Note: the PDK is modified. The flow below ran on ASAP7 with modified .lib files, in which the cells' delays, pin capacitances and power were randomly rescaled. The results are therefore not those of the original ASAP7. The other PDK files (.lef, .gds, wire RC) are unchanged.

===== src/rtl/prod_acc_pkg.sv =====
// Shared defaults and types for the multiplier-product accumulator.
package prod_acc_pkg;

    localparam int unsigned P_W_DEF   = 16;
    localparam int unsigned ACC_W_DEF = 24;
    localparam int unsigned CNT_W_DEF = 8;

    localparam logic [ACC_W_DEF-1:0] ACC_MAX = {ACC_W_DEF{1'b1}};

    typedef enum logic {
        FIRST,
        ACCUM
    } group_state_t;

endpackage


===== src/rtl/valid_delay_line.sv =====
// Shift register for {valid, last} qualifiers, matched to a pipelined multiplier's latency.
module valid_delay_line #(
    parameter int unsigned Depth = 1
) (
    input  logic clk_i,
    input  logic rst_i,
    input  logic valid_i,
    input  logic last_i,
    output logic valid_o,
    output logic last_o
);

    logic [Depth-1:0] valid_q, valid_d;
    logic [Depth-1:0] last_q, last_d;

    always_comb begin
        valid_d    = valid_q;
        last_d     = last_q;
        valid_d[0] = valid_i;
        // last only has meaning alongside valid
        last_d[0]  = last_i & valid_i;
        for (int unsigned i = 1; i < Depth; i++) begin
            valid_d[i] = valid_q[i-1];
            last_d[i]  = last_q[i-1];
        end
    end

    always_ff @(posedge clk_i or posedge rst_i) begin
        if (rst_i) begin
            valid_q <= '0;
            last_q  <= '0;
        end else begin
            valid_q <= valid_d;
            last_q  <= last_d;
        end
    end

    assign valid_o = valid_q[Depth-1];
    assign last_o  = last_q[Depth-1];

endmodule


===== src/rtl/product_accumulator.sv =====
// Groups multiplier products by a last flag and presents sum, term count and overflow
// flag on a valid/ready result register.
module product_accumulator
    import prod_acc_pkg::*;
#(
    parameter int unsigned P_W      = P_W_DEF,
    parameter int unsigned ACC_W    = ACC_W_DEF,
    parameter int unsigned CNT_W    = CNT_W_DEF,
    parameter int unsigned MULT_LAT = 1,
    parameter bit          SATURATE = 1'b1
) (
    input  logic             clk,
    input  logic             rst,
    input  logic             op_valid,
    input  logic             op_last,
    input  logic [P_W-1:0]   p_in,
    output logic             out_valid,
    input  logic             out_ready,
    output logic [ACC_W-1:0] out_sum,
    output logic [CNT_W-1:0] out_cnt,
    output logic             out_sat,
    output logic             overrun
);

    localparam logic [ACC_W-1:0] AccMax = {ACC_W{1'b1}};
    localparam logic [CNT_W-1:0] CntMax = {CNT_W{1'b1}};

    logic p_valid;
    logic p_last;

    valid_delay_line #(
        .Depth (MULT_LAT)
    ) u_delay (
        .clk_i   (clk),
        .rst_i   (rst),
        .valid_i (op_valid),
        .last_i  (op_last),
        .valid_o (p_valid),
        .last_o  (p_last)
    );

    group_state_t     state_q, state_d;
    logic [ACC_W-1:0] acc_q, acc_d;
    logic [CNT_W-1:0] cnt_q, cnt_d;
    logic             sat_q, sat_d;

    logic [ACC_W-1:0] base;
    logic [ACC_W:0]   sum_wide;
    logic             carry;
    logic [ACC_W-1:0] acc_next;
    logic [CNT_W-1:0] cnt_next;
    logic             sat_next;
    logic             done;

    always_comb begin
        state_d  = state_q;
        acc_d    = acc_q;
        cnt_d    = cnt_q;
        sat_d    = sat_q;
        done     = 1'b0;

        base     = (state_q == FIRST) ? '0 : acc_q;
        sum_wide = {1'b0, base} + (ACC_W+1)'(p_in);
        carry    = sum_wide[ACC_W];
        acc_next = (SATURATE && carry) ? AccMax : sum_wide[ACC_W-1:0];
        sat_next = ((state_q == FIRST) ? 1'b0 : sat_q) | carry;

        if (state_q == FIRST) begin
            cnt_next = CNT_W'(1);
        end else if (cnt_q == CntMax) begin
            cnt_next = cnt_q;
        end else begin
            cnt_next = cnt_q + CNT_W'(1);
        end

        if (p_valid) begin
            acc_d = acc_next;
            cnt_d = cnt_next;
            sat_d = sat_next;
            if (p_last) begin
                done    = 1'b1;
                state_d = FIRST;
            end else begin
                state_d = ACCUM;
            end
        end
    end

    always_ff @(posedge clk or posedge rst) begin
        if (rst) begin
            state_q <= FIRST;
            acc_q   <= '0;
            cnt_q   <= '0;
            sat_q   <= 1'b0;
        end else begin
            state_q <= state_d;
            acc_q   <= acc_d;
            cnt_q   <= cnt_d;
            sat_q   <= sat_d;
        end
    end

    logic             out_valid_q, out_valid_d;
    logic [ACC_W-1:0] out_sum_q, out_sum_d;
    logic [CNT_W-1:0] out_cnt_q, out_cnt_d;
    logic             out_sat_q, out_sat_d;
    logic             overrun_q, overrun_d;
    logic             load;

    always_comb begin
        out_valid_d = out_valid_q;
        out_sum_d   = out_sum_q;
        out_cnt_d   = out_cnt_q;
        out_sat_d   = out_sat_q;
        overrun_d   = overrun_q;

        // A consume and a load in the same cycle keeps single-term groups at full rate
        load = done && (!out_valid_q || out_ready);

        if (load) begin
            out_valid_d = 1'b1;
            out_sum_d   = acc_next;
            out_cnt_d   = cnt_next;
            out_sat_d   = sat_next;
        end else if (out_valid_q && out_ready) begin
            out_valid_d = 1'b0;
        end

        if (done && out_valid_q && !out_ready) begin
            overrun_d = 1'b1;
        end
    end

    always_ff @(posedge clk or posedge rst) begin
        if (rst) begin
            out_valid_q <= 1'b0;
            out_sum_q   <= '0;
            out_cnt_q   <= '0;
            out_sat_q   <= 1'b0;
            overrun_q   <= 1'b0;
        end else begin
            out_valid_q <= out_valid_d;
            out_sum_q   <= out_sum_d;
            out_cnt_q   <= out_cnt_d;
            out_sat_q   <= out_sat_d;
            overrun_q   <= overrun_d;
        end
    end

    assign out_valid = out_valid_q;
    assign out_sum   = out_sum_q;
    assign out_cnt   = out_cnt_q;
    assign out_sat   = out_sat_q;
    assign overrun   = overrun_q;

endmodule


===== config.mk =====
export PLATFORM = asap7
export DESIGN_NAME = product_accumulator
export DESIGN_NICKNAME = d
export VERILOG_FILES = /design/src/rtl/prod_acc_pkg.sv /design/src/rtl/valid_delay_line.sv /design/src/rtl/product_accumulator.sv
export SDC_FILE = /design/constraint.sdc
export NUM_CORES = 1
export LEC_CHECK = 0
export ABC_AREA = 1
export BUFFER_PORTS_ARGS = -buffer_cell BUFx2_ASAP7_75t_R
export CORE_MARGIN = 1
export CORE_UTILIZATION = 25
export CORNER = TC
export DETAILED_ROUTE_END_ITERATION = 8
export GPL_TIMING_DRIVEN = 1
export MAX_ROUTING_LAYER = M5
export PLACE_DENSITY = 0.52
export SKIP_LAST_GASP = 1
export SLEW_MARGIN = 20
export SYNTH_ARGS = -nofsm -noshare
export SYNTH_HDL_FRONTEND = slang
export SYNTH_HIERARCHICAL = 1
export SYNTH_MINIMUM_KEEP_SIZE = 0
export SYNTH_SLANG_ARGS = --single-unit
export TC_NLDM_LIB_FILES = /design/modified/asap7sc7p5t_AO_RVT_TT_nldm_211120.lib /design/modified/asap7sc7p5t_INVBUF_RVT_TT_nldm_220122.lib /design/modified/asap7sc7p5t_OA_RVT_TT_nldm_211120.lib /design/modified/asap7sc7p5t_SIMPLE_RVT_TT_nldm_211120.lib /design/modified/asap7sc7p5t_SEQ_RVT_TT_nldm_220123.lib
export TNS_END_PERCENT = 20

===== constraint.sdc =====
# times in ps, capacitances in fF
create_clock -name clk -period 710 [get_ports clk]
set_clock_uncertainty 5 [all_clocks]
set_input_delay 35.5 -clock clk [delete_from_list [all_inputs] [get_ports clk]]
set_output_delay 35.5 -clock clk [all_outputs]
set_load 5 [all_outputs]

===== asap7_excerpts/config.mk =====
# From asap7/config.mk (excerpt)
# A value set with ?= is a default, which the design's own settings replace.
export DONT_USE_CELLS          = *x1p*_ASAP7* *xp*_ASAP7*
export DONT_USE_CELLS          += SDF* ICG*
export PLACE_DENSITY ?= 0.60
export MIN_ROUTING_LAYER       ?= M2
export MIN_CLK_ROUTING_LAYER   ?= M4
export MAX_ROUTING_LAYER       ?= M7

===== asap7_excerpts/tech.lef =====
# From asap7/lef/asap7_tech_1x_201209.lef (excerpt)
LAYER M2
  TYPE ROUTING ;
  DIRECTION HORIZONTAL ;
  WIDTH 0.018 ;
  PITCH 0.045 0.036 ;
END M2
LAYER M3
  TYPE ROUTING ;
  DIRECTION VERTICAL ;
  PITCH 0.036 ;
  WIDTH 0.018 ;
END M3
LAYER M4
  TYPE ROUTING ;
  DIRECTION HORIZONTAL ;
  PITCH 0.048 ;
  WIDTH 0.024 ;
END M4
LAYER M5
  TYPE ROUTING ;
  DIRECTION VERTICAL ;
  PITCH 0.048 ;
  WIDTH 0.024 ;
END M5
LAYER M6
  TYPE ROUTING ;
  DIRECTION HORIZONTAL ;
  PITCH 0.064 ;
  WIDTH 0.032 ;
END M6
LAYER M7
  TYPE ROUTING ;
  DIRECTION VERTICAL ;
  PITCH 0.064 ;
  WIDTH 0.032 ;
  TYPE ROUTING ;
  DIRECTION VERTICAL ;
END M7
# From asap7/lef/asap7sc7p5t_28_R_1x_220121a.lef (excerpt)
SITE asap7sc7p5t
  CLASS CORE ;
  SIZE 0.054 BY 0.270 ;
END asap7sc7p5t

===== asap7_excerpts/setRC.tcl =====
# From asap7/setRC.tcl (excerpt)
# kohm/um and fF/um, for estimates until the routed wires are extracted.
set_layer_rc -layer M2 -resistance 4.62311E-02 -capacitance 1.84542E-01
set_layer_rc -layer M3 -resistance 3.63251E-02 -capacitance 1.53955E-01
set_layer_rc -layer M4 -resistance 2.03083E-02 -capacitance 1.89434E-01
set_layer_rc -layer M5 -resistance 1.93005E-02 -capacitance 1.71593E-01
set_layer_rc -layer M6 -resistance 1.18619E-02 -capacitance 1.76146E-01
set_layer_rc -layer M7 -resistance 1.25311E-02 -capacitance 1.47030E-01
set_wire_rc -signal -resistance 3.23151E-02 -capacitance 1.73323E-01
set_wire_rc -clock -resistance 5.13971E-02 -capacitance 1.44549E-01

===== asap7_excerpts/modified/cells.lib =====
/* modified .lib (not the original values) */
/* An excerpt, not the whole library; the values are the modified ones that the flow read. Cells:
   for some kinds of gate, the type with the most instances after synthesis (run 1). Some cells of
   the worst setup path after synthesis (run 1) are included. Delay tables are given for some arcs
   of that path, cut to the rows and columns near its slews and loads. Where several tables fit an
   arc's edges, the slowest sets its delay; tables that set no delay on this path are left out. The
   other tables are samples, cut to their first index points. Units and nominal conditions, the same
   in each file, are given once. Everything else is left out. */
/* /design/modified/asap7sc7p5t_AO_RVT_TT_nldm_211120.lib (modified) */
library (asap7sc7p5t_AO_RVT_TT_nldm_211120) {
  delay_model : table_lookup;
  capacitive_load_unit (1,ff);
  leakage_power_unit : "1pW";
  time_unit : "1ps";
  voltage_unit : "1V";
  nom_voltage : 0.7;
  lu_table_template (delay_template_7x7_x1) {
    variable_1 : input_net_transition;
    variable_2 : total_output_net_capacitance;
  }
  cell (AOI21x1_ASAP7_75t_R) {
    area : 0.11664;
    leakage_power () {
      value : 149.812;
    }
    pin (Y) {
      direction : output;
      function : "(!A1 * !B) + (!A2 * !B)";
      timing () {
        related_pin : "A1";
        timing_sense : negative_unate;
        timing_type : combinational;
        cell_rise (delay_template_7x7_x1) {
          index_1 ("5, 10, 20");
          index_2 ("0.36, 0.72");
          values ( \
            "15.4611, 18.3525", \
            "17.8211, 20.6851", \
            "21.3423, 24.7901" \
          );
        }
      }
    }
    pin (A1) {
      direction : input;
      capacitance : 1.03464;
    }
    pin (A2) {
      direction : input;
      capacitance : 0.895859;
    }
    pin (B) {
      direction : input;
      capacitance : 1.05496;
    }
  }
}
/* /design/modified/asap7sc7p5t_INVBUF_RVT_TT_nldm_220122.lib (modified) */
library (asap7sc7p5t_INVBUF_RVT_TT_nldm_211120) {
  lu_table_template (delay_template_7x7_x1) {
    variable_1 : input_net_transition;
    variable_2 : total_output_net_capacitance;
  }
  cell (BUFx2_ASAP7_75t_R) {
    area : 0.0729;
    leakage_power () {
      value : 117.326;
    }
    pin (Y) {
      direction : output;
      function : "A";
    }
    pin (A) {
      direction : input;
      capacitance : 0.534279;
    }
  }
  cell (BUFx3_ASAP7_75t_R) {
    area : 0.08748;
    pin (Y) {
      direction : output;
      function : "A";
      timing () {
        related_pin : "A";
        timing_sense : positive_unate;
        timing_type : combinational;
        cell_rise (delay_template_7x7_x1) {
          index_1 ("10, 20");
          index_2 ("5.76, 11.52");
          values ( \
            "24.4335, 32.5548", \
            "27.7698, 35.804" \
          );
        }
      }
    }
    pin (A) {
      direction : input;
      capacitance : 0.62959;
    }
  }
  cell (INVx1_ASAP7_75t_R) {
    area : 0.04374;
    leakage_power () {
      value : 75.715;
    }
    pin (Y) {
      direction : output;
      function : "!A";
      timing () {
        related_pin : "A";
        timing_sense : negative_unate;
        timing_type : combinational;
        cell_fall (delay_template_7x7_x1) {
          index_1 ("20, 40, 80");
          index_2 ("0.72, 1.44, 2.88");
          values ( \
            "12.7337, 16.8516, 23.1861", \
            "16.7189, 22.4565, 30.9748", \
            "21.8705, 29.8846, 41.8277" \
          );
        }
      }
    }
    pin (A) {
      direction : input;
      capacitance : 0.756312;
    }
  }
}
/* /design/modified/asap7sc7p5t_OA_RVT_TT_nldm_211120.lib (modified) */
library (asap7sc7p5t_OA_RVT_TT_nldm_211120) {
  lu_table_template (delay_template_7x7_x1) {
    variable_1 : input_net_transition;
    variable_2 : total_output_net_capacitance;
  }
  power_lut_template (power_template_7x7_x1) {
    variable_1 : input_transition_time;
    variable_2 : total_output_net_capacitance;
  }
  cell (OAI21x1_ASAP7_75t_R) {
    area : 0.11664;
    leakage_power () {
      value : 123.275;
    }
    pin (Y) {
      direction : output;
      function : "(!A1 * !A2) + (!B)";
      timing () {
        related_pin : "A2";
        timing_sense : negative_unate;
        timing_type : combinational;
        cell_fall (delay_template_7x7_x1) {
          index_1 ("40, 80");
          index_2 ("0.72, 1.44, 2.88");
          values ( \
            "24.6087, 29.6378, 38.4571", \
            "31.3299, 38.0602, 49.1467" \
          );
        }
      }
      internal_power () {
        related_pin : "B";
        when : "(!A1 * A2)";
        rise_power (power_template_7x7_x1) {
          index_1 ("5, 10");
          index_2 ("0.72, 1.44");
          values ( \
            "0.312815, 0.316175", \
            "0.303703, 0.309788" \
          );
        }
      }
    }
    pin (A1) {
      direction : input;
      capacitance : 1.0679;
    }
    pin (A2) {
      direction : input;
      capacitance : 0.914397;
    }
    pin (B) {
      direction : input;
      capacitance : 1.20066;
    }
  }
}
/* /design/modified/asap7sc7p5t_SIMPLE_RVT_TT_nldm_211120.lib (modified) */
library (asap7sc7p5t_SIMPLE_RVT_TT_nldm_211120) {
  lu_table_template (delay_template_7x7_x1) {
    variable_1 : input_net_transition;
    variable_2 : total_output_net_capacitance;
  }
  power_lut_template (power_template_7x7_x1) {
    variable_1 : input_transition_time;
    variable_2 : total_output_net_capacitance;
  }
  cell (AND2x2_ASAP7_75t_R) {
    area : 0.08748;
    leakage_power () {
      value : 215.692;
    }
    pin (Y) {
      direction : output;
      function : "(A * B)";
      timing () {
        related_pin : "A";
        timing_sense : positive_unate;
        timing_type : combinational;
        cell_rise (delay_template_7x7_x1) {
          index_1 ("5, 10");
          index_2 ("1.44, 2.88, 5.76");
          values ( \
            "29.4324, 34.8597, 44.2891", \
            "31.267, 36.678, 46.1437" \
          );
        }
      }
    }
    pin (A) {
      direction : input;
      capacitance : 0.473659;
    }
    pin (B) {
      direction : input;
      capacitance : 0.515796;
    }
  }
  cell (FAx1_ASAP7_75t_R) {
    area : 0.20412;
    pin (CON) {
      direction : output;
      function : "(!A * !B) + (!A * !CI) + (!B * !CI)";
      timing () {
        related_pin : "CI";
        timing_sense : negative_unate;
        timing_type : combinational;
        when : "(!A * B)";
        cell_rise (delay_template_7x7_x1) {
          index_1 ("40, 80");
          index_2 ("1.44, 2.88");
          values ( \
            "39.854, 52.6447", \
            "52.2593, 67.4507" \
          );
        }
      }
    }
    pin (SN) {
      direction : output;
      function : "(A * B * !CI) + (A * !B * CI) + (!A * B * CI) + (!A * !B * !CI)";
    }
    pin (A) {
      direction : input;
      capacitance : 2.4664;
    }
    pin (B) {
      direction : input;
      capacitance : 2.69556;
    }
    pin (CI) {
      direction : input;
      capacitance : 2.01752;
    }
  }
  cell (MAJx2_ASAP7_75t_R) {
    area : 0.13122;
    leakage_power () {
      value : 175.01;
    }
    pin (Y) {
      direction : output;
      function : "(A * B) + (A * C) + (B * C)";
    }
    pin (A) {
      direction : input;
      capacitance : 0.806784;
    }
    pin (B) {
      direction : input;
      capacitance : 1.52241;
    }
    pin (C) {
      direction : input;
      capacitance : 1.29466;
    }
  }
  cell (NAND2x1_ASAP7_75t_R) {
    area : 0.08748;
    leakage_power () {
      value : 152.363;
    }
    pin (Y) {
      direction : output;
      function : "(!A) + (!B)";
      timing () {
        related_pin : "B";
        timing_sense : negative_unate;
        timing_type : combinational;
        cell_fall (delay_template_7x7_x1) {
          index_1 ("10, 20, 40");
          index_2 ("0.72, 1.44");
          values ( \
            "10.0982, 12.7404", \
            "12.6676, 16.2549", \
            "16.0006, 20.955" \
          );
        }
      }
      internal_power () {
        related_pin : "B";
        rise_power (power_template_7x7_x1) {
          index_1 ("5, 10, 20");
          index_2 ("0.72, 1.44");
          values ( \
            "0.155116, 0.161286", \
            "0.149014, 0.153848", \
            "0.142977, 0.146655" \
          );
        }
      }
    }
    pin (A) {
      direction : input;
      capacitance : 1.26743;
    }
    pin (B) {
      direction : input;
      capacitance : 1.26762;
    }
  }
  cell (NOR2x1_ASAP7_75t_R) {
    area : 0.08748;
    leakage_power () {
      value : 130.48;
    }
    pin (Y) {
      direction : output;
      function : "(!A * !B)";
      timing () {
        related_pin : "B";
        timing_sense : negative_unate;
        timing_type : combinational;
        cell_fall (delay_template_7x7_x1) {
          index_1 ("40, 80, 160");
          index_2 ("2.88, 5.76, 11.52");
          values ( \
            "36.686, 50.9513, 77.0958", \
            "49.1462, 68.1836, 97.6034", \
            "66.2084, 92.5267, 131.738" \
          );
        }
      }
    }
    pin (A) {
      direction : input;
      capacitance : 1.21165;
    }
    pin (B) {
      direction : input;
      capacitance : 1.23079;
    }
  }
  cell (OR2x2_ASAP7_75t_R) {
    area : 0.08748;
    leakage_power () {
      value : 126.156;
    }
    pin (Y) {
      direction : output;
      function : "(A) + (B)";
      timing () {
        related_pin : "A";
        timing_sense : positive_unate;
        timing_type : combinational;
        cell_rise (delay_template_7x7_x1) {
          index_1 ("5, 10, 20");
          index_2 ("1.44, 2.88");
          values ( \
            "33.4553, 39.5556", \
            "36.6452, 42.7744", \
            "42.7341, 48.7841" \
          );
        }
      }
    }
    pin (A) {
      direction : input;
      capacitance : 0.547254;
    }
    pin (B) {
      direction : input;
      capacitance : 0.562425;
    }
  }
  cell (TIEHIx1_ASAP7_75t_R) {
    area : 0.04374;
    leakage_power () {
      value : 1.40293;
    }
    pin (H) {
      direction : output;
      function : "1";
    }
  }
  cell (XOR2x2_ASAP7_75t_R) {
    area : 0.16038;
    leakage_power () {
      value : 315.869;
    }
    pin (Y) {
      direction : output;
      function : "(A * !B) + (!A * B)";
      timing () {
        related_pin : "A";
        timing_sense : positive_unate;
        timing_type : combinational;
        when : "!B";
        cell_rise (delay_template_7x7_x1) {
          index_1 ("5, 10");
          index_2 ("1.44, 2.88, 5.76");
          values ( \
            "37.6276, 44.0091, 54.9459", \
            "39.5981, 45.9752, 56.9118" \
          );
        }
      }
    }
    pin (A) {
      direction : input;
      capacitance : 0.874795;
    }
    pin (B) {
      direction : input;
      capacitance : 0.923429;
    }
  }
}
/* /design/modified/asap7sc7p5t_SEQ_RVT_TT_nldm_220123.lib (modified) */
library (asap7sc7p5t_SEQ_RVT_TT_nldm_220123) {
  lu_table_template (delay_template_7x7) {
    variable_1 : input_net_transition;
    variable_2 : total_output_net_capacitance;
  }
  power_lut_template (passive_power_template_7x1) {
    variable_1 : input_transition_time;
  }
  cell (DFFASRHQNx1_ASAP7_75t_R) {
    area : 0.37908;
    leakage_power () {
      value : 349.152;
    }
    pin (QN) {
      direction : output;
      function : "IQN";
      timing () {
        related_pin : "CLK";
        timing_sense : non_unate;
        timing_type : rising_edge;
        cell_rise (delay_template_7x7) {
          index_1 ("5, 10");
          index_2 ("0.72, 1.44, 2.88, 5.76");
          values ( \
            "64.1075, 70.5907, 81.252, 98.8859", \
            "66.2634, 72.7445, 83.413, 101.048" \
          );
        }
      }
    }
    pin (CLK) {
      direction : input;
      capacitance : 0.527705;
      internal_power () {
        when : "(!D * !RESETN * !SETN * !QN)";
        rise_power (passive_power_template_7x1) {
          index_1 ("5, 10");
          values ( \
            "0.221622, 0.21921" \
          );
        }
      }
    }
    pin (D) {
      direction : input;
      capacitance : 0.640314;
    }
    pin (RESETN) {
      direction : input;
      capacitance : 0.843361;
    }
    pin (SETN) {
      direction : input;
      capacitance : 1.23057;
    }
    ff (IQN,IQNN) {
      clear : "!SETN";
      clocked_on : "CLK";
      next_state : "!D";
      preset : "!RESETN";
    }
  }
}

The following results are with the modified .lib, not the original.
* Word level (Yosys, flattened, before mapping)
Index checks and enable logic that the tools add are counted.
** Operators by class
- Add/subtract/negate cells :: 2
- Multipliers :: 0
- Div/mod/pow operators :: 0
- Magnitude comparators :: 0
- Equal/unequal tests :: 1
- Shift-type cells :: 0
- Mux-type cells :: 10
- Bitwise gates (word level) :: 2
- Reductions and logical operators :: 8
** Operator list (count)
- 24-bit two-way mux :: 2
- 24-bit by 16-bit adder with 25-bit output :: 1
- 8-bit two-way mux :: 2
- 8-bit by 1-bit adder with 8-bit output (second input constant) :: 1
- 8-bit == test (second input constant) :: 1
- 1-bit two-way mux :: 6
- 1-bit logical AND :: 4
- 1-bit zero test :: 2
- 2-bit nonzero test :: 1
- 1-bit bitwise AND :: 1
- 1-bit logical OR :: 1
- 1-bit OR :: 1
** Storage, ports and cells
- Register bits :: 71
- Bits in latches :: 0
- RAM bits :: 0
- Bits in read-only memories :: 0
- Input port bits :: 21
- Output and inout port bits :: 35
- Memories :: 0

* Longest topological paths before layout
Gate-level depths: netlist (run 1).
- Depth after elaboration :: 4
- Mapped depth :: 16
- Depth with buffers taken out :: 14

* Hierarchy
Netlist (run 1), hierarchy kept.
** Modules (own cells, without submodules)
- product_accumulator :: instances 1, cells an instance 606, area an instance 76.968 µm²
- valid_delay_line :: instances 1, cells an instance 8, area an instance 1.137 µm²

* Worst setup path before layout (run 1)
OpenSTA, ideal clock, no wires.
- Kind :: register to register
- Start point :: register state_q
- End point :: register acc_q[15]
- Arrival time :: 674.5 ps
- Required time :: 694.9 ps
- Setup slack :: 20.4 ps
- Cell stages (with the launch flop) :: 17
- Buffers on the path :: 3
- Period minus slack after synthesis :: 689.6 ps
- Cells stage by stage :: DFFASRHQNx1 BUFx12f BUFx12f BUFx3 NOR3x1 FAx1 INVx1 NAND3x1 OAI21x1 NAND2x1 NOR2x1 OAI21x1 NAND2x2 NAND2x2 OAI21x1 NAND2x1 NAND2x1
** Between the ends
- Cells in the longest elaborated chain, start to end :: 3
** Ends and longest elaborated chain
- start, declared :: RTL line product_accumulator.sv:42 : group_state_t state_q, state_d;
- start signal, assigned :: RTL line product_accumulator.sv:96 : state_q <= state_d;
- 24-bit two-way mux :: RTL line product_accumulator.sv:62 : base = (state_q == FIRST) ? '0 : acc_q;
- 24-bit by 16-bit adder with 25-bit output :: RTL line product_accumulator.sv:63 : sum_wide = {1'b0, base} + (ACC_W+1)'(p_in);
- 24-bit two-way mux :: RTL line product_accumulator.sv:65 : acc_next = (SATURATE && carry) ? AccMax : sum_wide[ACC_W-1:0];
- end signal, assigned :: RTL line product_accumulator.sv:92 : acc_q <= '0;
- end signal, assigned :: RTL line product_accumulator.sv:97 : acc_q <= acc_d;
- end, declared :: RTL line product_accumulator.sv:43 : logic [ACC_W-1:0] acc_q, acc_d;
Every way passes these cells.
A chain may end at the register's enable or synchronous reset.

* Final worst setup path (run 1)
Ends and elaborated chain as after synthesis.

* Use of the excerpt's cells after synthesis (run 1)
** Cells by type
- NAND2x1 :: count 120, area of all instances 10.498 µm²
- INVx1 :: count 107, area of all instances 4.680 µm²
- DFFASRHQNx1 :: count 71, area of all instances 26.915 µm²
- OAI21x1 :: count 59, area of all instances 6.882 µm²
- NOR2x1 :: count 44, area of all instances 3.849 µm²
- AOI21x1 :: count 39, area of all instances 4.549 µm²
- AND2x2 :: count 24, area of all instances 2.100 µm²
- XOR2x2 :: count 16, area of all instances 2.566 µm²
- BUFx2 :: count 14, area of all instances 1.021 µm²
- MAJx2 :: count 9, area of all instances 1.181 µm²
- OR2x2 :: count 6, area of all instances 0.525 µm²
- BUFx3 :: count 2, area of all instances 0.175 µm²
- TIEHIx1 :: count 2, area of all instances 0.087 µm²
- FAx1 :: count 1, area of all instances 0.204 µm²
- other types (14) :: count 100, area of all instances 12.874 µm²
- all cells :: count 614, area of all instances 78.105 µm²

* Slew, load and delay along the worst setup path after synthesis (run 1)
OpenSTA, ideal clock, no wires.
** Launch
- Kind :: register to register
- Clock arrival at the launching flip-flop :: 0.0 ps
** Arcs
- DFFASRHQNx1 :: pins CLK->QN, transitions rise->rise, slew at the input 0.0 ps, fanout 1, output load 2.34 fF, cell delay 75.1 ps, output arrival 75.1 ps
- BUFx12f :: pins A->Y, transitions rise->rise, slew at the input 43.1 ps, fanout 4, output load 9.31 fF, cell delay 28.0 ps, output arrival 103.1 ps
- BUFx12f :: pins A->Y, transitions rise->rise, slew at the input 13.7 ps, fanout 10, output load 14.74 fF, cell delay 22.6 ps, output arrival 125.8 ps
- BUFx3 :: pins A->Y, transitions rise->rise, slew at the input 17.1 ps, fanout 10, output load 11.05 fF, cell delay 34.2 ps, output arrival 160.0 ps
- NOR3x1 :: pins B->Y, transitions rise->fall, slew at the input 37.3 ps, fanout 3, output load 4.43 fF, cell delay 47.9 ps, output arrival 207.9 ps
- FAx1 :: pins CI->CON, transitions fall->rise, slew at the input 62.3 ps, fanout 2, output load 2.02 fF, cell delay 52.5 ps, output arrival 260.4 ps
- INVx1 :: pins A->Y, transitions rise->fall, slew at the input 71.9 ps, fanout 1, output load 1.55 fF, cell delay 29.2 ps, output arrival 289.6 ps
- NAND3x1 :: pins B->Y, transitions fall->rise, slew at the input 33.0 ps, fanout 3, output load 3.17 fF, cell delay 40.2 ps, output arrival 329.8 ps
- OAI21x1 :: pins A2->Y, transitions rise->fall, slew at the input 56.3 ps, fanout 2, output load 2.10 fF, cell delay 37.5 ps, output arrival 367.3 ps
- NAND2x1 :: pins A->Y, transitions fall->rise, slew at the input 44.1 ps, fanout 2, output load 2.50 fF, cell delay 39.0 ps, output arrival 406.4 ps
- NOR2x1 :: pins B->Y, transitions rise->fall, slew at the input 44.1 ps, fanout 3, output load 3.32 fF, cell delay 40.2 ps, output arrival 446.6 ps
- OAI21x1 :: pins A1->Y, transitions fall->rise, slew at the input 46.0 ps, fanout 4, output load 5.08 fF, cell delay 71.4 ps, output arrival 518.0 ps
- NAND2x2 :: pins B->Y, transitions rise->fall, slew at the input 98.9 ps, fanout 1, output load 2.61 fF, cell delay 26.9 ps, output arrival 544.9 ps
- NAND2x2 :: pins B->Y, transitions fall->rise, slew at the input 34.7 ps, fanout 6, output load 7.53 fF, cell delay 39.4 ps, output arrival 584.3 ps
- OAI21x1 :: pins B->Y, transitions rise->fall, slew at the input 54.5 ps, fanout 2, output load 2.54 fF, cell delay 46.2 ps, output arrival 630.5 ps
- NAND2x1 :: pins B->Y, transitions fall->rise, slew at the input 53.5 ps, fanout 1, output load 1.27 fF, cell delay 29.7 ps, output arrival 660.3 ps
- NAND2x1 :: pins B->Y, transitions rise->fall, slew at the input 32.3 ps, fanout 1, output load 0.64 fF, cell delay 14.2 ps, output arrival 674.5 ps
** End of the path
- Arrival time :: 674.5 ps
- Required time :: 694.9 ps
- Setup slack :: 20.4 ps

The following results are with the modified .lib, not the original.
==> results of run 1 <==
## worst max-delay path, stage by stage (launching register included)
cell and delay, ps:
DFFASRHQNx1 78, BUFx10 36, NOR2x1 50, FAx1 54, INVx1 29, NAND3x1 42
OAI21x1 40, NAND2x1 42, NOR2x1 42, OAI21x1 47, BUFx3 34, NAND2x2 16
NAND2x2 37, OAI21x1 51, NAND2x1 32, NAND2x1 17
## through the flow
stage / setup WS, ps / util (%) / total power (W) / std cells
floorplan: 20.4 / - / 0.000494 / 683
global placement: 47.3 / 28.5 / 0.000544 / 859
detailed placement: 37.6 / 28.5 / 0.000544 / 859
CTS: 35.3 / 29.2 / 0.000618 / 883
global route: 6.28 / 29.4 / 0.000642 / 885
finish: 38.8 / 29.4 / 0.000610 / 885
## cells in the mapped netlist, drive strengths merged
cell / number
NOR3: 1
INV: 110
AOI21: 39
XNOR2: 8
MAJ: 9
NOR2: 62
BUF: 20
AOI22: 2
OA21: 11
AO21: 17
NAND3: 15
XOR2: 16
FA: 1
OR3: 2
AND4: 3
OAI21: 59
AND2: 24
OR2: 6
DFFASRHQN: 71
AND3: 10
NAND2: 126
TIEHI: 2
## metal layers
layer | track usage, % | up-vias | share of wire (%) | wire length (µm)
M7 | - | - | 0 | 0
M2 | 11.5 | 2840 | 44 | 670
M3 | 9.78 | 113 | 48 | 730
M1 | - | 2085 | - | -
M4 | 1.55 | 53 | 4.3 | 65
M6 | - | 0 | 0 | 0
M5 | 1.64 | 0 | 3.4 | 51
## timing repair
action | CTS | global route
endpoints found under the hold margin | 5 | 0
endpoints found under the setup margin | 0 | 1
gates resized for setup | 0 | 1
hold buffers | 9 | 0
## flip-flops by register name, summed over array words and instances (netlist names), 8 cells and up
register / flops
acc_q: 24
cnt_q: 8
out_sum: 24
out_cnt: 8
## final timing paths
kind / from / endpoint / slack [ps]
max: state_q / acc_q[15] / 39
min: rst / u_delay/valid_o / 10
max reg2reg: state_q / acc_q[15] / 39
min reg2reg: out_sum[18] / out_sum[18] / 95
max in group asynchronous: rst / acc_q[7] / 587
min in group clk: op_valid / u_delay/valid_o / 14
## area by class of cell
type | count | area (µm²)
Multi-Input combinational cell | 411 | 44.1
Tie cell | 71 | 3.11
Tap cell | 130 | 3.79
Clock buffer | 11 | 1.15
Clock inverter | 4 | 0.350
Inverter | 110 | 4.99
Timing Repair Buffer | 77 | 6.50
Fill cell | 1510 | 218
Sequential cell | 71 | 26.9
## where the power goes
group	internal [W]	leakage, nW	total, W	switching, W
Sequential	0.000128	14.5	0.000153	0.0000246
Clock	0.0000230	1.76	0.0000713	0.0000483
Combinational	0.000129	59.9	0.000386	0.000257
Total	0.000281	76.1	0.000610	0.000329
## cells by family after synthesis
kind of cell,after synthesis
AO/OA/AOI/OAI,128
buffers and inverters,130
flip-flops,71
other,2
XOR/XNOR,24
AND/OR/NAND/NOR,249
adder cells (fa/ha/maj),10
==> flow_summary.yaml, run 1 <==
power:
  p_leak_nw: 76.1
  ir_drop_mv: 1.04
  powerDensity_nw_per_um2: 6710
synthesis:
  yosysUniqueCellTypes: 28
  synth_warnings: 33
  syn_inst: 614
  synth_comb_area_leader: "simple AND/OR/NAND/NOR gates"
  synth-xor-area-share_pct: 4.93
  seq_area_frac_synth_pct: 34.5
  synth_fa_ha_area_share_pct: 1.77
  synth-seq-cells: 71
  synth_simple_gate_area_share_pct: 31.2
  synth-compound-area-share_pct: 18.3
  synth_area_leaders: "DFFASRHQNx1, NAND2x1, OAI21x1"
  avgSynthCellArea_um2: 0.127
  synth_top_area_share_pct: 34.5
  yosys.area.top_type: "DFFASRHQNx1"
  synthesis.area_um2: 78.1
timing:
  setup_violations: 0
  hold-worst-slack_ps: 9.60
  max_freq_mhz: 1490
  max_slew_margin_pct: 44.7
  rsz0062_at_grt: "false"
  period_share_pct: 94.5
  finalHoldViolCount: 0
  drv_slew: 0
  fin_crit_ps: 671
  worst_pin_slew_ps: 177
  tns_ps: 0
placement:
  gp_routability_congestion: 0.602
  hpwlAfterDp_um: 1190
  portBuffers: 55
  placed_cell_area_um2: 88.0
routing:
  dr.first_iter.drc_count: 86
  dr.pass1.iters: 3
  avgViaCountPerCell: 5.75
  routed_wl_um: 1520
  postRouteAntennaNets: 0
  vias: 5091
  remaining_drc_errors: 0
  wl_per_cell_um: 1.72
global_route:
  grtUsageTotal_pct: 6.53
  grt_overflow: 0
  first_global_vias: 4794
  grt_pass1_wl_um: 2440
  grt_max_degree: 69
critical_path:
  cp-start-kind: "flop"
  worst_setup_path_end_kind: "flop"
  crit_type: "flop to flop"
  required_ps: 768
  path_max_fanout: 20
  crit_arrival_ps: 729
  reg2reg_depth: 15
floorplanning:
  die_h_um: 19.7
  die_w_um: 19.7
  die_area_um2: 387
  rows: 65
  core_um2: 309
  start_util_pct: 25.3
  ios: 56
cts:
  numCtsBuffers: 9
  cts_root_buffer: "BUFx4"
  cts_max_path_buffers: 2
  post-cts-setup-buffers: 0
  cts_tree: "built"
  cts.clk_slew.worst_paths_ps: 27
  clock_latency_ps: 68
  cts_htree_levels: 3
  cts_sinks: 71
final_layout:
  layout_commonest_cell: "NAND2x1"
  fin_nets: 773
  final_layout_size_suffix_gt1_share_pct: 26.2
  area_growth_pct: 16.4
  final_cell_mix: "NAND2x1, INVx1, DFFASRHQNx1, TIEHIx1, BUFx2"
  design_area_um2: 90.9
  insertedDiodeCount: 0
run:
  drv_cap: 0
worst_hold_path:
  min_path_type: "input port to asynchronous set/reset pin"
outcome:
  status: "complete, no violations"
Note: power is estimated with default switching activity, not from simulation.
==> inputs of run 2 (changes only) <==
--- a/config.mk
+++ b/config.mk
@@ -5,7 +5,6 @@
 export SDC_FILE = /design/constraint.sdc
 export NUM_CORES = 1
 export LEC_CHECK = 0
-export ABC_AREA = 1
 export BUFFER_PORTS_ARGS = -buffer_cell BUFx2_ASAP7_75t_R
 export CORE_MARGIN = 1
 export CORE_UTILIZATION = 25
The following results are with the modified .lib, not the original.
==> run 2 against run 1 <==
Compared with the run above: the run now ends with negative setup slack unresolved; die area is 2.4% higher; critical path depth shrank 4; fmax is 6.8% lower; design area rose by 6.5%; area after synthesis is 2.7% higher; final cell count rose by 3.8%; flip-flop and latch count stayed put; combinational power up 4%; routed wire length rose by 24%; sequential power increased by 14%; via count up 17%; critical endpoint is now out_sum[0]; largest cell class unchanged.
==> flow_summary.yaml, run 2 <==
outcome:
  violations: "negative setup slack"
  status: "finished with violations"
critical_path:
  reg2reg_from: "state_q"
  required_ps: 742
  path_max_fanout: 40
  rrSetupSlack_ps: -10
  crit_type: "flop to flop"
  setup.worst_path.end: "out_sum[0]"
  path_cells: "BUFx6f, BUFx6f, AO21x1, NAND2x1, OA21x2, OR4x1, AO21x1, AO21x2, AO21x2, OA211x2, AOI21x1"
  slowest_stage: "DFFASRHQNx1"
  cp-startpoint: "state_q"
  r2r_end: "out_sum[0]"
  cpPeakStageDelay_ps: 87
  cp-start-kind: "flop"
  worst_setup_path_end_kind: "flop"
  crit_arrival_ps: 752
  reg2reg_depth: 11
floorplanning:
  die_w_um: 19.9
  start_util_pct: 25.2
  core_um2: 319
  die_h_um: 19.9
  rows: 66
  die_area_um2: 396
  ios: 56
synthesis:
  seq_area_frac_synth_pct: 33.6
  yosysUniqueCellTypes: 40
  syn_inst: 622
  synth_common_cells: "INVx1, DFFASRHQNx1, BUFx2, NAND2x1, AO21x1"
  synthArstFlopShare_pct: 100
  avgSynthCellArea_um2: 0.129
  synth_area_leaders: "DFFASRHQNx1, NAND2x1, AOI21x1"
  synth.most_common_cell: "INVx1"
  synth-seq-cells: 71
  synth_warnings: 33
  synthesis.area_um2: 80.2
  synth_top_area_share_pct: 33.6
  yosys.area.top_type: "DFFASRHQNx1"
  ys.flop_type: "DFFASRHQNx1"
timing:
  rsz0062_at_grt: "true"
  finalHoldViolCount: 0
  max_freq_mhz: 1390
  setup_violations: 22
  max_slew_margin_pct: 40.7
  tns_ps: -130
  drv_slew: 0
  fin_crit_ps: 720
  worst_pin_slew_ps: 190
  layout_setup_ws_ps: -9.82
  period_share_pct: 101
  hold-worst-slack_ps: 10.2
routing:
  vias: 5976
  dr.first_iter.drc_count: 158
  wl_per_cell_um: 2.04
  dr.pass1.iters: 3
  remaining_drc_errors: 0
  routed_wl_um: 1880
  drt-m2-wl_um: 836
  postRouteAntennaNets: 0
  avgViaCountPerCell: 6.50
  route.m3.wl_um: 895
  wl_m4_um: 97
final_layout:
  fill_cells: 1571
  layout_commonest_cell: "INVx1"
  final_cell_mix: "INVx1, DFFASRHQNx1, TIEHIx1, BUFx2, BUFx3"
  final_layout_size_suffix_gt1_share_pct: 37.4
  insertedDiodeCount: 0
  area_growth_pct: 20.8
  fin_nets: 804
power:
  p_leak_nw: 80.7
  powerDensity_nw_per_um2: 6700
  ir_drop_mv: 1.48
global_route:
  grt_use_m4_pct: 1.51
  grt_max_degree: 44
  busiest_layer: "M2"
  grtUsagem2_pct: 14.5
  grt_overflow: 0
  m3_usage_pct: 11.5
  first_global_vias: 5546
  grtUsageTotal_pct: 7.73
  grt_pass1_wl_um: 2950
run:
  drv_cap: 0
cts:
  cts_max_path_buffers: 2
  cts.clk_slew.worst_paths_ps: 26
  cts_tree: "built"
  cts_root_buffer: "BUFx4"
  numCtsBuffers: 9
  clock_latency_ps: 70
  cts_htree_levels: 3
  cts_sinks: 71
placement:
  gp_routability_congestion: 0.597
  hpwlAfterDp_um: 1380
  portBuffers: 55
worst_hold_path:
  min_path_type: "input port to asynchronous set/reset pin"
==> run 2: changes by cell type in the layout (fill, tap and decap cells not counted), sizes merged, moves of 19 or more <==
cell   before  now
AND3       10   30
AO21       17   43
BUF        88  145
INV       114   85
NAND2     126   46
NOR2       62   27
OA21       11   30
OAI21      59   21
OR3         2   24
==> run 2: power breakdown <==
group / internal, W / total, W / switching [W]
Sequential: 0.000136 / 0.000174 / 0.0000384
Clock: 0.0000225 / 0.0000727 / 0.0000503
Combinational: 0.000178 / 0.000402 / 0.000224
Total: 0.000336 / 0.000648 / 0.000312
==> run 2: critical path, delay by kind of cell (launching register included) <==
family	cells	cell delay (ps)
AO/OA/AOI/OAI	7	415
flip-flops	1	87
AND/OR/NAND/NOR	2	97
buffers and inverters	2	72
==> run 2: final cells by class <==
| type | count | area (µm²) | share of cell area [%] |
|---|---|---|---|
| flip-flops and latches | 71 | 26.9 | 27.8 |
| clock inverters | 5 | 0.379 | 0.391 |
| tie cells | 71 | 3.11 | 3.21 |
| repair buffers | 134 | 12.1 | 12.5 |
| inverters | 80 | 3.54 | 3.66 |
| clock buffers | 11 | 1.11 | 1.14 |
| multi-input cells | 415 | 45.9 | 47.4 |
| well taps | 132 | 3.85 | 3.97 |
==> run 2: how the worst min path moves through the flow <==
stage / to / slack [ps] / cells past startpoint
floorplan: u_delay/last_o / 10 / 1
detailed placement: u_delay/valid_o / 37 / 1
global route: u_delay/valid_o / 6 / 4
finish: u_delay/valid_o / 10 / 5
CTS: u_delay/valid_o / 6 / 5
global placement: u_delay/valid_o / 36 / 1
==> run 2: timing repair <==
item                                    CTS  global route
hold buffers                              8             0
endpoints found under the setup margin   42            43
setup buffers                            13             3
resized for setup                        13             5
pin swaps                                22             9
endpoints found under the hold margin    30             0
==> run 2: kinds of logic (layout without fill, tap and decap cells) <==
group                    Yosys count  count (layout)  synth area share, %
XOR/XNOR                          35              35                 7.00
AND/OR/NAND/NOR                  194             194                 22.1
buffers and inverters            134             230                 9.56
other                              2              71                0.109
AO/OA/AOI/OAI                    181             181                 26.8
adder cells (fa/ha/maj)            5               5                0.909
flip-flops                        71              71                 33.6
==> run 2: routing by layer <==
layer,up-vias,part of all wire (%)
M5,0,2.5
M6,0,0
M1,2337,-
M4,39,5.2
M3,206,48
M7,-,0
M2,3394,45
==> run 2: stage by stage <==
stage                     setup slack [ps]  instance area (µm²)  utilization, %  instances  power (W)
final                                -9.82                 96.8            30.4        919   0.000648
after global routing                 -28.9                 96.8            30.4        919   0.000678
after CTS                            -10.9                 96.3            30.2        916   0.000653
after detailed placement             -34.1                 92.1            28.9        879   0.000571
after global placement               -31.7                 92.1            28.9        879   0.000572
after floorplan                       -170                 84.7               -        691   0.000497
==> inputs of run 3 (changes only) <==
--- a/config.mk
+++ b/config.mk
@@ -5,6 +5,7 @@
 export SDC_FILE = /design/constraint.sdc
 export NUM_CORES = 1
 export LEC_CHECK = 0
+export ABC_AREA = 1
 export BUFFER_PORTS_ARGS = -buffer_cell BUFx2_ASAP7_75t_R
 export CORE_MARGIN = 1
 export CORE_UTILIZATION = 25
@@ -14,7 +15,7 @@
 export MAX_ROUTING_LAYER = M5
 export PLACE_DENSITY = 0.52
 export SKIP_LAST_GASP = 1
-export SLEW_MARGIN = 20
+export SLEW_MARGIN = 30
 export SYNTH_ARGS = -nofsm -noshare
 export SYNTH_HDL_FRONTEND = slang
 export SYNTH_HIERARCHICAL = 1
The following results are with the modified .lib, not the original.
==> run 3 against run 2 <==
Compared with the run above: the run now ends clean; first-iteration DRC count shrank 47%; routed wire length shrank 20%; worst setup slack gained 47 ps; clock power shrank 2%; sequential power shrank 12%; via count shrank 15%; critical path type unchanged; largest cell class unchanged; largest power group unchanged; highest routed layer unchanged.
==> flow_summary.yaml, run 3 (synthesized netlist as in run 1, its figures left out) <==
routing:
  wl_m4_um: 62
  wl_per_cell_um: 1.71
  remaining_drc_errors: 0
  postRouteAntennaNets: 0
  drt-m2-wl_um: 668
  dr.first_iter.drc_count: 83
  vias: 5074
  routed_wl_um: 1510
  dr.pass1.iters: 3
  avgViaCountPerCell: 5.75
  route.m3.wl_um: 725
timing:
  finalHoldViolCount: 0
  rsz0062_at_grt: "false"
  fin_crit_ps: 673
  max_slew_margin_pct: 36.8
  drv_slew: 0
  max_freq_mhz: 1490
  worst_pin_slew_ps: 202
  setup_violations: 0
  period_share_pct: 94.8
  hold-worst-slack_ps: 9.60
  tns_ps: 0
  layout_setup_ws_ps: 36.8
final_layout:
  area_growth_pct: 15.4
  fin_nets: 771
  final_cell_mix: "NAND2x1, INVx1, DFFASRHQNx1, TIEHIx1, BUFx2"
  insertedDiodeCount: 0
  finish.utilization_pct: 29.2
  final_layout_size_suffix_gt1_share_pct: 25.9
  layout_commonest_cell: "NAND2x1"
global_route:
  grt_max_degree: 69
  grt_use_m4_pct: 1.53
  grtUsagem2_pct: 11.6
  grt_pass1_wl_um: 2420
  grtUsageTotal_pct: 6.51
  grt_overflow: 0
  busiest_layer: "M2"
  first_global_vias: 4801
  m3_usage_pct: 9.69
critical_path:
  cpPeakStageDelay_ps: 77
  slowest_stage: "DFFASRHQNx1"
  crit_type: "flop to flop"
  crit_family: "simple AND/OR/NAND/NOR gates"
  reg2reg_from: "state_q"
  required_ps: 767
  crit_buf_inv: 3
  path_max_fanout: 20
  crit_arrival_ps: 731
  cp-startpoint: "state_q"
  path_cells: "BUFx10, NOR3x1, FAx1, INVx1, NAND3x1, OAI21x1, NAND2x1, NOR2x1, OAI21x1, BUFx3, NAND2x2, NAND2x2, OAI21x1, NAND2x1, NAND2x1"
  worst_setup_path_end_kind: "flop"
  cp-start-kind: "flop"
floorplanning:
  die_h_um: 19.7
  ios: 56
  rows: 65
  die_area_um2: 387
  die_w_um: 19.7
  start_util_pct: 25.3
  core_um2: 309
cts:
  cts.clk_slew.worst_paths_ps: 26
  cts_max_path_buffers: 2
  cts_sinks: 71
  cts_resized: 0
  cts_root_buffer: "BUFx4"
  post-cts-setup-buffers: 0
  numCtsBuffers: 9
  cts_tree: "built"
  clock_latency_ps: 68
  cts_htree_levels: 3
run:
  drv_cap: 0
worst_hold_path:
  min_path_type: "input port to asynchronous set/reset pin"
placement:
  hpwlAfterDp_um: 1190
  gp_routability_congestion: 0.602
  portBuffers: 55
  place_ws_ps: 36.5
power:
  powerDensity_nw_per_um2: 6760
  p_leak_nw: 75.1
  ir_drop_mv: 1.01
outcome:
  status: "complete, no violations"
run 3: metrics by stage:
step                instances  cell area (µm²)  total power [W]
global placement          859             88.0         0.000544
detailed placement        859             88.0         0.000544
floorplan                 683             81.1         0.000494
CTS                       883             90.1         0.000618
global route              883             90.1         0.000641
finish                    883             90.1         0.000609
run 3: area by class of cell:
| class | count | area, µm² |
|---|---|---|
| clock inverters | 4 | 0.350 |
| clock buffers | 11 | 1.15 |
| fillers | 1515 | 219 |
| multi-input cells | 411 | 44.0 |
| tie cells | 71 | 3.11 |
| flip-flops and latches | 71 | 26.9 |
| repair buffers | 75 | 5.88 |
| well taps | 130 | 3.79 |
| inverters | 110 | 4.99 |
run 3: power by group:
group,leakage (nW),internal (W),total [W],switching (W)
Clock,1.76,0.0000230,0.0000715,0.0000485
Sequential,14.5,0.000128,0.000153,0.0000244
Combinational,58.9,0.000128,0.000385,0.000256
Total,75.1,0.000280,0.000609,0.000329
run 3: final timing paths:
| path | to | slack, ps | depth (start not counted) |
|---|---|---|---|
| min in group clk | u_delay/valid_o | 14 | 4 |
| worst min register to register | out_sum[18] | 95 | 3 |
| worst max register to register | acc_q[15] | 37 | 15 |
| worst min-delay path | u_delay/valid_o | 10 | 5 |
| worst max-delay path | acc_q[15] | 37 | 15 |
| max in group asynchronous | acc_q[7] | 570 | 6 |
run 3: repair_timing:
action	in CTS	in global routing
hold endpoints to repair	5	0
hold buffers	9	0
endpoints found under the setup margin	0	0
run 3: worst min-delay path, cell delays in order:
cell,delay [ps]
BUFx2,15
BUFx2,17
BUFx2,17
BUFx2,21
INVx1,16
run 3: layer usage:
| metal | share of wire (%) | vias up |
|---|---|---|
| M1 | - | 2082 |
| M2 | 44 | 2826 |
| M3 | 48 | 114 |
| M4 | 4.1 | 52 |
| M5 | 3.4 | 0 |
| M6 | 0 | 0 |
| M7 | 0 | - |
